==> src/rtl/fetch_unit_pkg.sv <==
// Shared types and helpers for the instruction-fetch stage.
package fetch_unit_pkg;

  typedef enum logic [1:0] {
    StIdle  = 2'd0,
    StReq   = 2'd1,
    StHold  = 2'd2,
    StFlush = 2'd3
  } fetch_state_e;

  localparam logic [31:0] MipsNop = 32'h0000_0000;

  // Word offset is sign-extended and scaled to bytes; the sum wraps at 2^32.
  function automatic logic [31:0] branch_target(logic [31:0] pc4, logic [15:0] imm);
    return pc4 + {{14{imm[15]}}, imm, 2'b00};
  endfunction

endpackage

==> src/rtl/fetch_unit_next_pc_sel.sv <==
// Redirect target selection: jr beats jump beats taken branch.
module next_pc_sel
  import fetch_unit_pkg::*;
(
  input  logic [31:0] pc,
  input  logic [31:0] redir_pc4,
  input  logic [15:0] imm16,
  input  logic [25:0] jidx,
  input  logic [31:0] jr_target,
  input  logic        br_taken,
  input  logic        jump,
  input  logic        jr,
  output logic [31:0] next_pc,
  output logic        redirect
);

  logic [1:0] unused_jr_bits;
  assign unused_jr_bits = jr_target[1:0];

  assign redirect = br_taken | jump | jr;

  always_comb begin
    next_pc = pc;
    if (jr) begin
      next_pc = {jr_target[31:2], 2'b00};
    end else if (jump) begin
      next_pc = {redir_pc4[31:28], jidx, 2'b00};
    end else if (br_taken) begin
      next_pc = branch_target(redir_pc4, imm16);
    end
  end

endmodule

==> src/rtl/fetch_unit.sv <==
// Instruction fetch: owns the PC, fetches over req/ready, holds the word for decode.
module fetch_unit
  import fetch_unit_pkg::*;
#(
  parameter logic [31:0] RESET_PC = 32'h0000_0000
) (
  input  logic        clk,
  input  logic        rst_n,
  output logic        imem_req,
  output logic [31:0] imem_addr,
  input  logic        imem_ready,
  input  logic [31:0] imem_rdata,
  output logic [31:0] instr,
  output logic        instr_valid,
  output logic [31:0] pc_out,
  output logic [31:0] pc_plus4,
  input  logic        dec_ready,
  input  logic        stall,
  input  logic        br_taken,
  input  logic        jump,
  input  logic        jr,
  input  logic [31:0] redir_pc4,
  input  logic [15:0] imm16,
  input  logic [25:0] jidx,
  input  logic [31:0] jr_target
);

  fetch_state_e state_q, state_d;
  logic [31:0]  pc_q, pc_d;
  logic [31:0]  req_addr_q, req_addr_d;
  logic [31:0]  instr_q, instr_d;
  logic [31:0]  pc_out_q, pc_out_d;
  logic         valid_q, valid_d;

  logic [31:0]  sel_pc;
  logic         redirect;
  logic         accept;
  logic [31:0]  pc_inc;

  next_pc_sel u_next_pc_sel (
    .pc        (pc_q),
    .redir_pc4 (redir_pc4),
    .imm16     (imm16),
    .jidx      (jidx),
    .jr_target (jr_target),
    .br_taken  (br_taken),
    .jump      (jump),
    .jr        (jr),
    .next_pc   (sel_pc),
    .redirect  (redirect)
  );

  assign accept = valid_q && dec_ready && !stall;
  assign pc_inc = pc_q + 32'd4;

  always_comb begin
    state_d    = state_q;
    pc_d       = pc_q;
    req_addr_d = req_addr_q;
    instr_d    = instr_q;
    pc_out_d   = pc_out_q;
    valid_d    = valid_q;
    unique case (state_q)
      StIdle: begin
        pc_d       = sel_pc;
        req_addr_d = sel_pc;
        state_d    = StReq;
      end
      StReq: begin
        if (redirect) begin
          pc_d = sel_pc;
          // An issued request must finish at its original address before retargeting.
          if (imem_ready) begin
            req_addr_d = sel_pc;
          end else begin
            state_d = StFlush;
          end
        end else if (imem_ready) begin
          instr_d  = imem_rdata;
          pc_out_d = pc_q;
          valid_d  = 1'b1;
          state_d  = StHold;
        end
      end
      StHold: begin
        if (redirect) begin
          pc_d       = sel_pc;
          req_addr_d = sel_pc;
          valid_d    = 1'b0;
          state_d    = StReq;
        end else if (accept) begin
          pc_d       = pc_inc;
          req_addr_d = pc_inc;
          valid_d    = 1'b0;
          state_d    = StReq;
        end
      end
      StFlush: begin
        pc_d = sel_pc;
        if (imem_ready) begin
          req_addr_d = sel_pc;
          state_d    = StReq;
        end
      end
      default: state_d = StIdle;
    endcase
  end

  always_ff @(posedge clk) begin
    if (!rst_n) begin
      state_q    <= StIdle;
      pc_q       <= RESET_PC;
      req_addr_q <= RESET_PC;
      instr_q    <= MipsNop;
      pc_out_q   <= RESET_PC;
      valid_q    <= 1'b0;
    end else begin
      state_q    <= state_d;
      pc_q       <= pc_d;
      req_addr_q <= req_addr_d;
      instr_q    <= instr_d;
      pc_out_q   <= pc_out_d;
      valid_q    <= valid_d;
    end
  end

  assign imem_req    = (state_q == StReq) || (state_q == StFlush);
  assign imem_addr   = req_addr_q;
  assign instr       = instr_q;
  assign instr_valid = valid_q;
  assign pc_out      = pc_out_q;
  assign pc_plus4    = pc_out_q + 32'd4;

endmodule

==> config.mk <==
export PLATFORM = asap7
export DESIGN_NAME = fetch_unit
export DESIGN_NICKNAME = d
export VERILOG_FILES = /design/src/rtl/fetch_unit_pkg.sv /design/src/rtl/fetch_unit_next_pc_sel.sv /design/src/rtl/fetch_unit.sv
export SDC_FILE = /design/constraint.sdc
export NUM_CORES = 1
export LEC_CHECK = 0
export BUFFER_PORTS_ARGS = -buffer_cell BUFx2_ASAP7_75t_R
export CAP_MARGIN = 5
export CORE_MARGIN = 2
export CORE_UTILIZATION = 35
export CORNER = WC
export DETAILED_ROUTE_END_ITERATION = 6
export SYNTH_ARGS = -nofsm -noshare
export SYNTH_HDL_FRONTEND = slang
export SYNTH_SLANG_ARGS = --single-unit
==> constraint.sdc <==
# times in ps, capacitances in fF
create_clock -name clk -period 830 [get_ports clk]
set_input_delay 166 -clock clk [delete_from_list [all_inputs] [get_ports clk]]
set_output_delay 166 -clock clk [all_outputs]
set_load 2 [all_outputs]
After elaboration in Yosys (flattened, before gate mapping)
Cells that the tools add are included.

Register bits after elaboration: 131. Latch bits: 0. RAM bits: 0. Memory bits (read-only): 0. Output and inout port bits: 130. Word-level logic and storage cells: 55. Memories: 0.

$add $sub $neg: 3. $mul: 0. Div/mod/pow operators: 0. Magnitude comparators: 0. Equal/unequal tests: 10. Shift operators: 0. Mux-type cells: 22. Bitwise logic cells: 3. Reductions and logical operators: 11.

Operator list (number): $mux W32 (8); $pmux W32 S4 (1); $pmux W32 S3 (1); $add A32 B3 Y32 const B (2); $add A32 B32 Y32 (1); $mux W2 (6); $ne A3 B3 Y1 const B (3); $ne A2 B2 Y1 const B (4); $pmux W2 S4 (1); $reduce_and A4 Y1 (2); $eq A2 B2 Y1 const B (2); $mux W1 (4); $reduce_and A3 Y1 (1); $eq A2 B1 Y1 const B (1); $logic_and A1 B1 Y1 (2); $logic_not A2 Y1 (1); $or A1 B1 Y1 (2); $pmux W1 S2 (1); $reduce_and A2 Y1 (1); $reduce_bool A2 Y1 (1); $reduce_or A2 Y1 (1); $logic_not A1 Y1 (1); $logic_or A1 B1 Y1 (1); $not A1 Y1 (1).

Logic depth before layout (Yosys ltp)
Gate-level depths: netlist of the first run.

Depth after elaboration: 7. Depth in mapped cells: 12. Gate-level depth less buffers: 11.

Modules after synthesis
Synthesis of the first run repeated with hierarchy kept, for this count alone.

Cell total of the unflattened synthesis: 1379. Area total of the unflattened synthesis: 158.164 um^2.

Modules (own cells, without submodules): fetch_unit (instances 1, cells each 928, area each 108.781 um^2); next_pc_sel (instances 1, cells each 451, area each 49.382 um^2).

Worst setup path after synthesis of the first run
OpenSTA, ideal clock, no wires.

Path kind: reg2out. Start point: register pc_out_q[2], in the netlist pc_out[2]. End point: output pc_plus4[31]. Arrival: 732.0 ps. Data required time: 664.0 ps. Setup slack: -68.0 ps. Cell stages (with the launch flop): 10. Cells stage by stage: DFFHQNx1 OR5x1 OR4x1 OR4x1 OR4x1 OR3x1 OR4x1 OR5x1 NOR2x1 XNOR2x2.

Longest elaborated chain between the ends: 1.

Ends and longest elaborated chain: from (decl) (line fetch_unit.sv:32) `logic [31:0] pc_out_q, pc_out_d;`; from (signal assigned) (line fetch_unit.sv:122) `pc_out_q <= pc_out_d;`; $add A32 B3 Y32 (line fetch_unit.sv:132) `assign pc_plus4 = pc_out_q + 32'd4;`; to (decl) (line fetch_unit.sv:16) `output logic [31:0] pc_plus4,`.

No other way between the ends.

Final worst setup path of the first run
Start point: register pc_out_q[6], in the netlist pc_out[6]. End point: output pc_plus4[31].

The elaborated chain is that of the path after synthesis.

==> impl_results.md, run 1 <==
- Crit start category: flip-flop
- Largest net degree at the start of global routing: 95
- Syn Area/Cell: between 0.1 and 0.15 µm²
- Share of cells above drive strength 1: ~52%
- Synth-to-layout area growth: 13.2%
- Yosys Warn Count: 1
- H-tree levels: 4
- Initial core utilization: 35.4%
- Worst slew pin tran: around 260 ps
- Tcrit/Tclk final: 115%
- Crit end category: primary output
- Wirelength per Cell: between 2 and 3 µm
- Total GRT Usage: between 7 and 8%
- IO Pins: approximately 280
- Root Driver: BUFx4
- Post-route setup slack: -127 ps
- Setup violators final: 10
- Die height: about 24 µm
- Leakage: about 2200 nW
- Ant diodes: 0
- Cells after Synth: roughly 1,300
- Critical path class: reg -> out
- Synth Register Bits: approximately 130
- CP delay by family, top: simple AND/OR/NAND/NOR gates
- Layout Cells excl Fill: around 1,600
- Remaining DRCs: 0
- Peak VDD IR: ~1200 µV
- CTS tree: done
- Hold WC Path Type: in -> reg
- Most common cell after layout, fill and taps aside: BUFx2
- Power Density: between 2000 and 3000 nW/µm²
- Register area share after synthesis: between 20% and 30%
- Final hold vios: 0
- Fin crit period: 957 ps
- Crit path cell chain: OR5x1, OR4x1, OR4x1, OR4x1, OR3x1, OR4x1, OR5x1, NOR2x1, XNOR2x2, BUFx6f
- Synth Cell Area: ~150 µm²
- CORE AREA: between 400 and 500 µm²
- Drt first pass iters: 5
- Grt total ovfl: 0
- Outcome: complete, but fails checks
- Die Width: between 20 and 25 µm
- Rows: between 70 and 80
- Synth unique cells: 35
- Critical path buffers and inverters: 1
- Die footprint: around 600 µm²
- Most frequent CP cell: OR4x1
- Worst EP required: around 660 ps
- CTS Buf Count: 17
- Finished Cell Area: about 170 µm²
- Failing checks: negative setup slack
- Detailed Route WL: between 4000 and 5000 µm
- Most frequent cells in the layout: 295 x BUFx2, 137 x INVx1, 131 x DFFHQNx1, 111 x OA211x2
- CTS max path bufs: 2
- Worst Path Arrival: roughly 800 ps
- Number of global-route vias before repair: 10,100
- Max transition margin: between 20% and 30%
- Nets@finish: 1,541
- Worst path slowest cell: OR5x1
- Input/output buffers: between 200 and 300
- Final ANT Viol Nets: 0
- Critical Path Max Stage Delay: 90 ps
- First-pass GRT wire length: between 5000 and 6000 µm
- Skew-Pair Late Insertion Delay: between 100 and 150 ps
- Slew Limit Fails: 0
- RSZ-0062 raised after global routing: yes
- Syn_nets: about 1,400
- Post-DP Area: 159 µm²
- Register clock-pin slew on the reported worst setup and hold paths: between 20 and 25 ps
- Drt initial violations: 292
- Inst Count DP: 1,518
- Fmax: between 1 and 1.5 GHz
- Drt via density: between 7 and 8
- Setup Skew: roughly 7.5 ps
- Clock sinks: approximately 130
- Fill count: around 2,100
- Crit Path Max Fanout: 2
- Detailed Place HPWL: between 3000 and 4000 µm
- Vias: between 10,000 and 15,000
- Max_cap viols: 0
- RD Place Congestion: roughly 0.56
where the power goes:
part	switching (W)	leakage [nW]	internal (W)
registers	0.00000853	351	0.000158
clock network	0.0000548	107	0.000102
logic	0.0000506	1710	0.0000572
final timing paths:
| check | from | end | slack [ps] | cells past startpoint |
|---|---|---|---|---|
| hold / removal | stall | state_q[0] | 98 | 3 |
| setup reg to reg | pc_q[6] | pc_q[31] | 145 | 9 |
| hold reg to reg | imem_addr[31] | imem_addr[31] | 100 | 2 |
| setup / recovery | pc_out[6] | pc_plus4[31] | -127 | 10 |
worst register-to-register path, stage delays in order, from the launching register on:
cell      delay (ps)
DFFHQNx1          79
OR5x1            103
OR5x1            109
OR2x2             59
OR5x1            100
OR4x1             73
XNOR2x2           44
NAND2x1           20
AND2x2            39
AO32x1            35
flip-flops by register name, summed over array words and instances (netlist names):
register / count
imem_addr: 32
instr: 32
instr_valid: 1
pc_out: 32
pc_q: 32
state_q: 2
metal layers:
metal / routed length, µm / global-route usage (%)
M2: 1650 / 18.5
M3: 1750 / 14.3
M4: 411 / 2.79
M5: 308 / 3.73
M6: 0 / 0
M7: 0 / 0
timing repair:
item	CTS	global route
hold buffers	0	0
setup buffers	3	4
pin swaps	10	8
setup endpoints to repair	8	10
gates resized for setup	23	4
cloned	0	0
cell families after synthesis:
group,Yosys count,synth area share [%]
buffers and inverters,335,14.0
AO/OA/AOI/OAI,359,28.5
AND/OR/NAND/NOR,338,20.8
adder cells (fa/ha/maj),9,0.859
flip-flops,131,26.2
XOR/XNOR,88,9.66
synthesized netlist by cell type, drive strengths merged:
master	n	area, µm²
OAI21	26	3.03
NAND2	83	7.26
OR3	41	3.59
FA	1	0.204
INV	137	5.99
OA222	2	0.350
OA211	111	12.9
AOI211	3	0.525
NAND3	3	0.481
AO21	83	7.26
OAI22	1	0.146
AO222	6	1.05
XNOR2	44	7.06
OA21	44	4.49
OR4	20	2.04
AOI21	7	0.816
AO22	10	1.31
XOR2	44	7.06
AO221	26	3.79
MAJ	8	1.05
OA31	1	0.219
AOI22	1	0.146
NOR2	24	2.10
AOI221	2	0.408
AND3	31	2.71
AND2	70	6.12
AND4	4	0.408
OR2	52	4.55
AO211	3	0.700
DFFHQN	131	38.2
BUF	198	14.4
OA22	4	0.583
AO32	25	2.92
AO31	4	0.933
OR5	10	1.17
cell type report:
| class | count | area, µm² | area share (%) |
|---|---|---|---|
| clock buffer | 28 | 5.25 | 3.18 |
| timing repair buffer | 313 | 23.9 | 14.5 |
| multi-input combinational | 794 | 87.5 | 52.9 |
| tap | 150 | 4.37 | 2.65 |
| inverter | 137 | 5.99 | 3.63 |
| sequential | 131 | 38.2 | 23.1 |
| clock inverter | 1 | 0.0729 | 0.0441 |
metrics by stage:
| stage | setup WS, ps | utilization (%) | power [W] | TNS, ps | hold slack [ps] |
|---|---|---|---|---|---|
| final | -127 | 40.1 | 0.000433 | -799 | 98.3 |
| after global routing | -161 | 40.1 | 0.000446 | -1108 | 91.0 |
| after CTS | -147 | 40.0 | 0.000436 | -887 | 93.5 |
| after detailed placement | -18.2 | 38.5 | 0.000281 | -71.5 | 100 |
| after global placement | -18.6 | 38.5 | 0.000280 | -65.5 | 99.7 |
| after floorplan | -68.0 | - | 0.000258 | -162 | 98.5 |
No activity file was read; power rests on OpenSTA's default activity.
==> run 2, diff against run 1 <==
--- a/config.mk
+++ b/config.mk
@@ -11,6 +11,7 @@
 export CORE_UTILIZATION = 35
 export CORNER = WC
 export DETAILED_ROUTE_END_ITERATION = 6
+export SETUP_SLACK_MARGIN = 5.0
 export SYNTH_ARGS = -nofsm -noshare
 export SYNTH_HDL_FRONTEND = slang
 export SYNTH_SLANG_ARGS = --single-unit
==> impl_results.md, run 2 (synthesis gave the netlist of run 1 again) <==
- IO Pins: roughly 280
- Final hold vios: 0
- Most frequent cells in the layout: 298 x BUFx2, 137 x INVx1, 131 x DFFHQNx1, 111 x OA211x2
- Skew-Pair Late Insertion Delay: around 120 ps
- Nets@finish: between 1,500 and 2,000
- Synth-to-layout area growth: 13.1%
- Power Density: 2690 nW/µm²
- Worst slew pin tran: between 200 and 250 ps
- First-pass GRT wire length: between 5000 and 6000 µm
- Crit path cell chain: OR5x1, OR4x1, OR4x1, OR4x1, OR3x1, OR4x1, BUFx2, OR3x1, OR2x2, XNOR2x2, BUFx2
- RD Place Congestion: 0.577
- Slew Limit Fails: 0
- Critical Path Max Stage Delay: 82 ps
- Number of global-route vias before repair: 10,300
- Most common cell after layout, fill and taps aside: BUFx2
- Rows: 75
- Worst path slowest cell: OR5x1
- Vias: about 11,000
- Register clock-pin slew on the reported worst setup and hold paths: roughly 23 ps
- Post-DP Area: 159 µm²
- H-tree levels: 4
- RSZ-0062 raised after global routing: yes
- Crit Path Max Fanout: 3
- CTS max path bufs: 2
- Total GRT Usage: about 8%
- Worst Path Arrival: about 800 ps
- Share of cells above drive strength 1: 52.4%
- Leakage: 2150 nW
- Die footprint: 597 µm²
- Drt via density: around 7.4
- Drt first pass iters: 4
- Max_cap viols: 0
- Root Driver: BUFx4
- Failing checks: negative setup slack
- Post-route setup slack: -130 ps
- Final ANT Viol Nets: 0
- Max transition margin: a little under a quarter
- CTS tree: done
- Input/output buffers: ~270
- Peak VDD IR: approximately 1200 µV
- Drt initial violations: ~340
- TNS Setup: -848 ps
- Setup violators final: 10
- Fmax: between 1 and 1.5 GHz
- Fin crit period: ~960 ps
- Die Width: roughly 24 µm
- Most frequent CP cell: OR4x1
- CTS Buf Count: 17
- Setup Skew: around 7.6 ps
- R2r setup slk: ~150 ps
- Grt total ovfl: 0
- Detailed Route WL: just over 4000 µm
- Finished Cell Area: ~170 µm²
- Final Core Density: 40.1%
- Crit end category: primary output
- Remaining DRCs: 0
- CORE AREA: 412 µm²
- Ant diodes: 0
- Initial core utilization: a little over a third
- Tcrit/Tclk final: 116%
- Die height: between 20 and 25 µm
- Hold WC Path Type: in -> reg
- Wirelength per Cell: about 2.6 µm
- Design Power: about 0.00045 W
- Outcome: complete, but fails checks
- Pre-CTS WS: -20.2 ps
- Detailed Place HPWL: 3330 µm
- Crit start category: flip-flop
- Critical path class: reg -> out
- Largest net degree at the start of global routing: 64
- Clock sinks: around 130
- Worst EP required: 664 ps
==> run 2: changes by cell type in the layout (fill, tap and decap cells not counted) <==
| cell | delta |
|---|---|
| INVx5 | +1 |
| BUFx6f | -6 |
| BUFx24 | -1 |
| BUFx3 | -1 |
| BUFx4f | -2 |
| BUFx2 | +3 |
| AND2x4 | -1 |
| INVx3 | +1 |
| BUFx10 | +6 |
| AND2x2 | +1 |
==> run 2: path summary, 6_finish.rpt <==
check | startpoint | endpoint | depth (start not counted)
worst max-delay path | pc_out[6] | pc_plus4[29] | 11
worst min-delay path | stall | state_q[0] | 3
worst max register to register | pc_q[4] | pc_q[28] | 9
worst min register to register | imem_addr[31] | imem_addr[31] | 2
==> run 2: final cells by class <==
type | instances | area [µm²]
clock buffers | 28 | 5.58
flip-flops and latches | 131 | 38.2
clock inverters | 3 | 0.248
multi-input cells | 794 | 87.4
inverters | 137 | 5.99
fillers | 2122 | 247
repair buffers | 312 | 23.4
well taps | 150 | 4.37
==> run 2: stage by stage <==
step | instances | hold slack (ps)
6_report | 1555 | 96.8
5_1_grt | 1555 | 89.3
4_1_cts | 1553 | 92.2
3_5_place_dp | 1521 | 100
3_3_place_gp | 1521 | 100
2_1_floorplan | 1260 | 98.5
==> run 2: layer usage <==
metal	up-vias	GRT usage, %	wire length, µm
M7	-	0	0
M6	0	0	0
M5	0	3.60	300
M4	194	3.00	399
M3	739	14.2	1720
M2	6031	18.4	1660
M1	4507	-	-
==> run 2: timing repair <==
item | CTS | global route
gates resized for setup | 12 | 1
pin swaps | 10 | 6
gates cloned | 0 | 0
endpoints found under the hold margin | 0 | 0
setup buffers | 1 | 2
endpoints found under the setup margin | 9 | 10
hold buffers | 0 | 0
==> run 2: where the power goes <==
part | switching (W) | leakage, nW | total [W] | internal [W]
clock network | 0.0000586 | 119 | 0.000169 | 0.000110
logic | 0.0000501 | 1680 | 0.000109 | 0.0000569
registers | 0.00000868 | 351 | 0.000167 | 0.000158
==> run 2: worst max-delay path: cells and delay by family (launching register included) <==
family,cells,cell delay (ps)
xor gates and xnor gates,1,42
and+or+nand+nor,8,479
buffers and inverters,2,69
DFF,1,79
==> run 3, diff against run 2 <==
--- a/config.mk
+++ b/config.mk
@@ -15,3 +15,4 @@
 export SYNTH_ARGS = -nofsm -noshare
 export SYNTH_HDL_FRONTEND = slang
 export SYNTH_SLANG_ARGS = --single-unit
+export TNS_END_PERCENT = 1
==> impl_results.md, run 3 (synthesis gave the netlist of run 1 again) <==
- CTS Hold Buffers Added: 0
- Crit Path Max Fanout: 2
- Drt first pass iters: 5
- Root Driver: BUFx4
- Die height: around 24 µm
- Remaining DRCs: 0
- Design Power: 0.000444 W
- Wirelength per Cell: roughly 2.6 µm
- CORE AREA: a little over 400 µm²
- Inst Count DP: approximately 1,500
- Setup Skew: ~11 ps
- R2r setup slk: 148 ps
- Vias: approximately 12,000
- Rows: 75
- Worst EP required: ~660 ps
- Most frequent cells in the layout: 300 x BUFx2, 137 x INVx1, 131 x DFFHQNx1, 111 x OA211x2
- Die Width: roughly 24 µm
- CTS tree: done
- Initial core utilization: a little over a third
- Slew Limit Fails: 0
- Crit start category: flip-flop
- Tcrit/Tclk final: 116%
- RSZ-0062 raised after global routing: yes
- Multi-input gate area: just under 90 µm²
- Leakage: 2120 nW
- CP delay by family, top: simple AND/OR/NAND/NOR gates
- Hold WC Path Type: in -> reg
- Worst slew pin tran: about 310 ps
- Crit path cell chain: OR5x1, OR4x1, OR4x1, OR4x1, OR3x1, OR4x1, OR5x1, NOR2x1, XNOR2x2, BUFx6f
- Critical path buffers and inverters: 1
- Share of cells above drive strength 1: about 52%
- Failing checks: negative setup slack
- Worst Path Arrival: about 800 ps
- Detailed Route WL: 4090 µm
- Synth-to-layout area growth: 12.6%
- Drt initial violations: about 340
- Die footprint: a little under 600 µm²
- Skew-Pair Late Insertion Delay: around 130 ps
- RD Place Congestion: 0.553
- Fin crit period: around 960 ps
- Drt via density: 7.51
- Critical Path Max Stage Delay: 88 ps
- First-pass GRT wire length: approximately 6000 µm
- Most common cell after layout, fill and taps aside: BUFx2
- Worst hold start: stall
- Total GRT Usage: under 10%
- Max transition margin: approximately 2.5%
- Max_cap viols: 0
- Grt total ovfl: 0
- Fmax: approximately 1.0 GHz
- Register clock-pin slew on the reported worst setup and hold paths: between 20 and 25 ps
- Largest net degree at the start of global routing: around 100
- R2r startpoint: pc_q[6]
- Setup crit start: pc_out[2]
- Seq. cell area: 38.2 µm²
- Setup violators final: 8
- Final ANT Viol Nets: 0
- Final hold vios: 0
- CTS Buf Count: 17
- Input/output buffers: roughly 270
- CTS max path bufs: 2
- Clock sinks: 131
- Fill count: 2,121
- H-tree levels: 4
- Power Density: ~2700 nW/µm²
- Critical path class: reg -> out
- IO Pins: 276
- Nets@finish: between 1,500 and 2,000
- Post-route setup slack: -133 ps
- Most frequent CP cell: OR4x1
- Outcome: complete, but fails checks
- Worst path slowest cell: OR5x1
- Peak VDD IR: 1210 µV
- Crit end category: primary output
- Ant diodes: 0
- Number of global-route vias before repair: 10,100
- Detailed Place HPWL: approximately 3300 µm
- Layout Cells excl Fill: between 1,500 and 2,000
-- run 3: cell types whose count changed in the layout (fill, tap and decap cells not counted) --
cell,delta
BUFx24,+1
BUFx5,-1
BUFx10,-4
BUFx6f,-4
BUFx2,+2
BUFx3,-3
INVx5,+2
INVx3,+3
-- run 3: stage by stage --
| step | worst slack, ps | hold slack, ps | TNS, ps | area [µm²] | util (%) |
|---|---|---|---|---|---|
| global route | -169 | 82.4 | -1008 | 164 | 39.9 |
| floorplan | -68.0 | 98.5 | -162 | 146 | - |
| detailed placement | -17.3 | 99.8 | -46.7 | 158 | 38.4 |
| global placement | -18.4 | 99.6 | -47.9 | 158 | 38.4 |
| finish | -133 | 92.9 | -750 | 164 | 39.9 |
| CTS | -148 | 86.7 | -843 | 164 | 39.9 |
-- run 3: area by class of cell --
class | instances | share of cell area (%)
timing repair buffer | 307 | 13.8
clock buffer | 24 | 3.12
tap | 150 | 2.66
multi-input combinational | 794 | 53.2
inverter | 137 | 3.64
clock inverter | 8 | 0.408
sequential | 131 | 23.2
-- run 3: worst paths after layout --
kind,cells past startpoint,endpoint
setup / recovery,10,pc_plus4[31]
hold / removal,3,state_q[0]
setup reg to reg,9,pc_q[28]
hold reg to reg,2,imem_addr[24]
-- run 3: tightest hold or removal path, cell delays in order --
cell	delay, ps
BUFx2	21
OAI21x1	23
AND3x1	28
-- run 3: layer usage --
layer	wire length [µm]	vias up	share of wire, %	GRT usage [%]
M1	-	4498	-	-
M2	1610	6192	39	18.1
M3	1760	759	43	14.3
M4	446	198	11	3.40
M5	266	2	6.5	3.18
M6	0	0	0	0
M7	0	-	0	0
-- run 3: power breakdown --
group | leakage (nW) | total [W] | internal, W | switching (W)
Sequential | 351 | 0.000167 | 0.000158 | 0.00000864
Combinational | 1650 | 0.000109 | 0.0000569 | 0.0000503
Clock | 118 | 0.000168 | 0.000106 | 0.0000618
Total | 2120 | 0.000444 | 0.000321 | 0.000121
-- run 3: repair_timing --
| action | in CTS | in global routing |
|---|---|---|
| gates resized for setup | 5 | 0 |
| pin swaps | 8 | 0 |
| gates cloned | 0 | 0 |
| setup endpoints to repair | 9 | 10 |
| setup buffers | 0 | 0 |
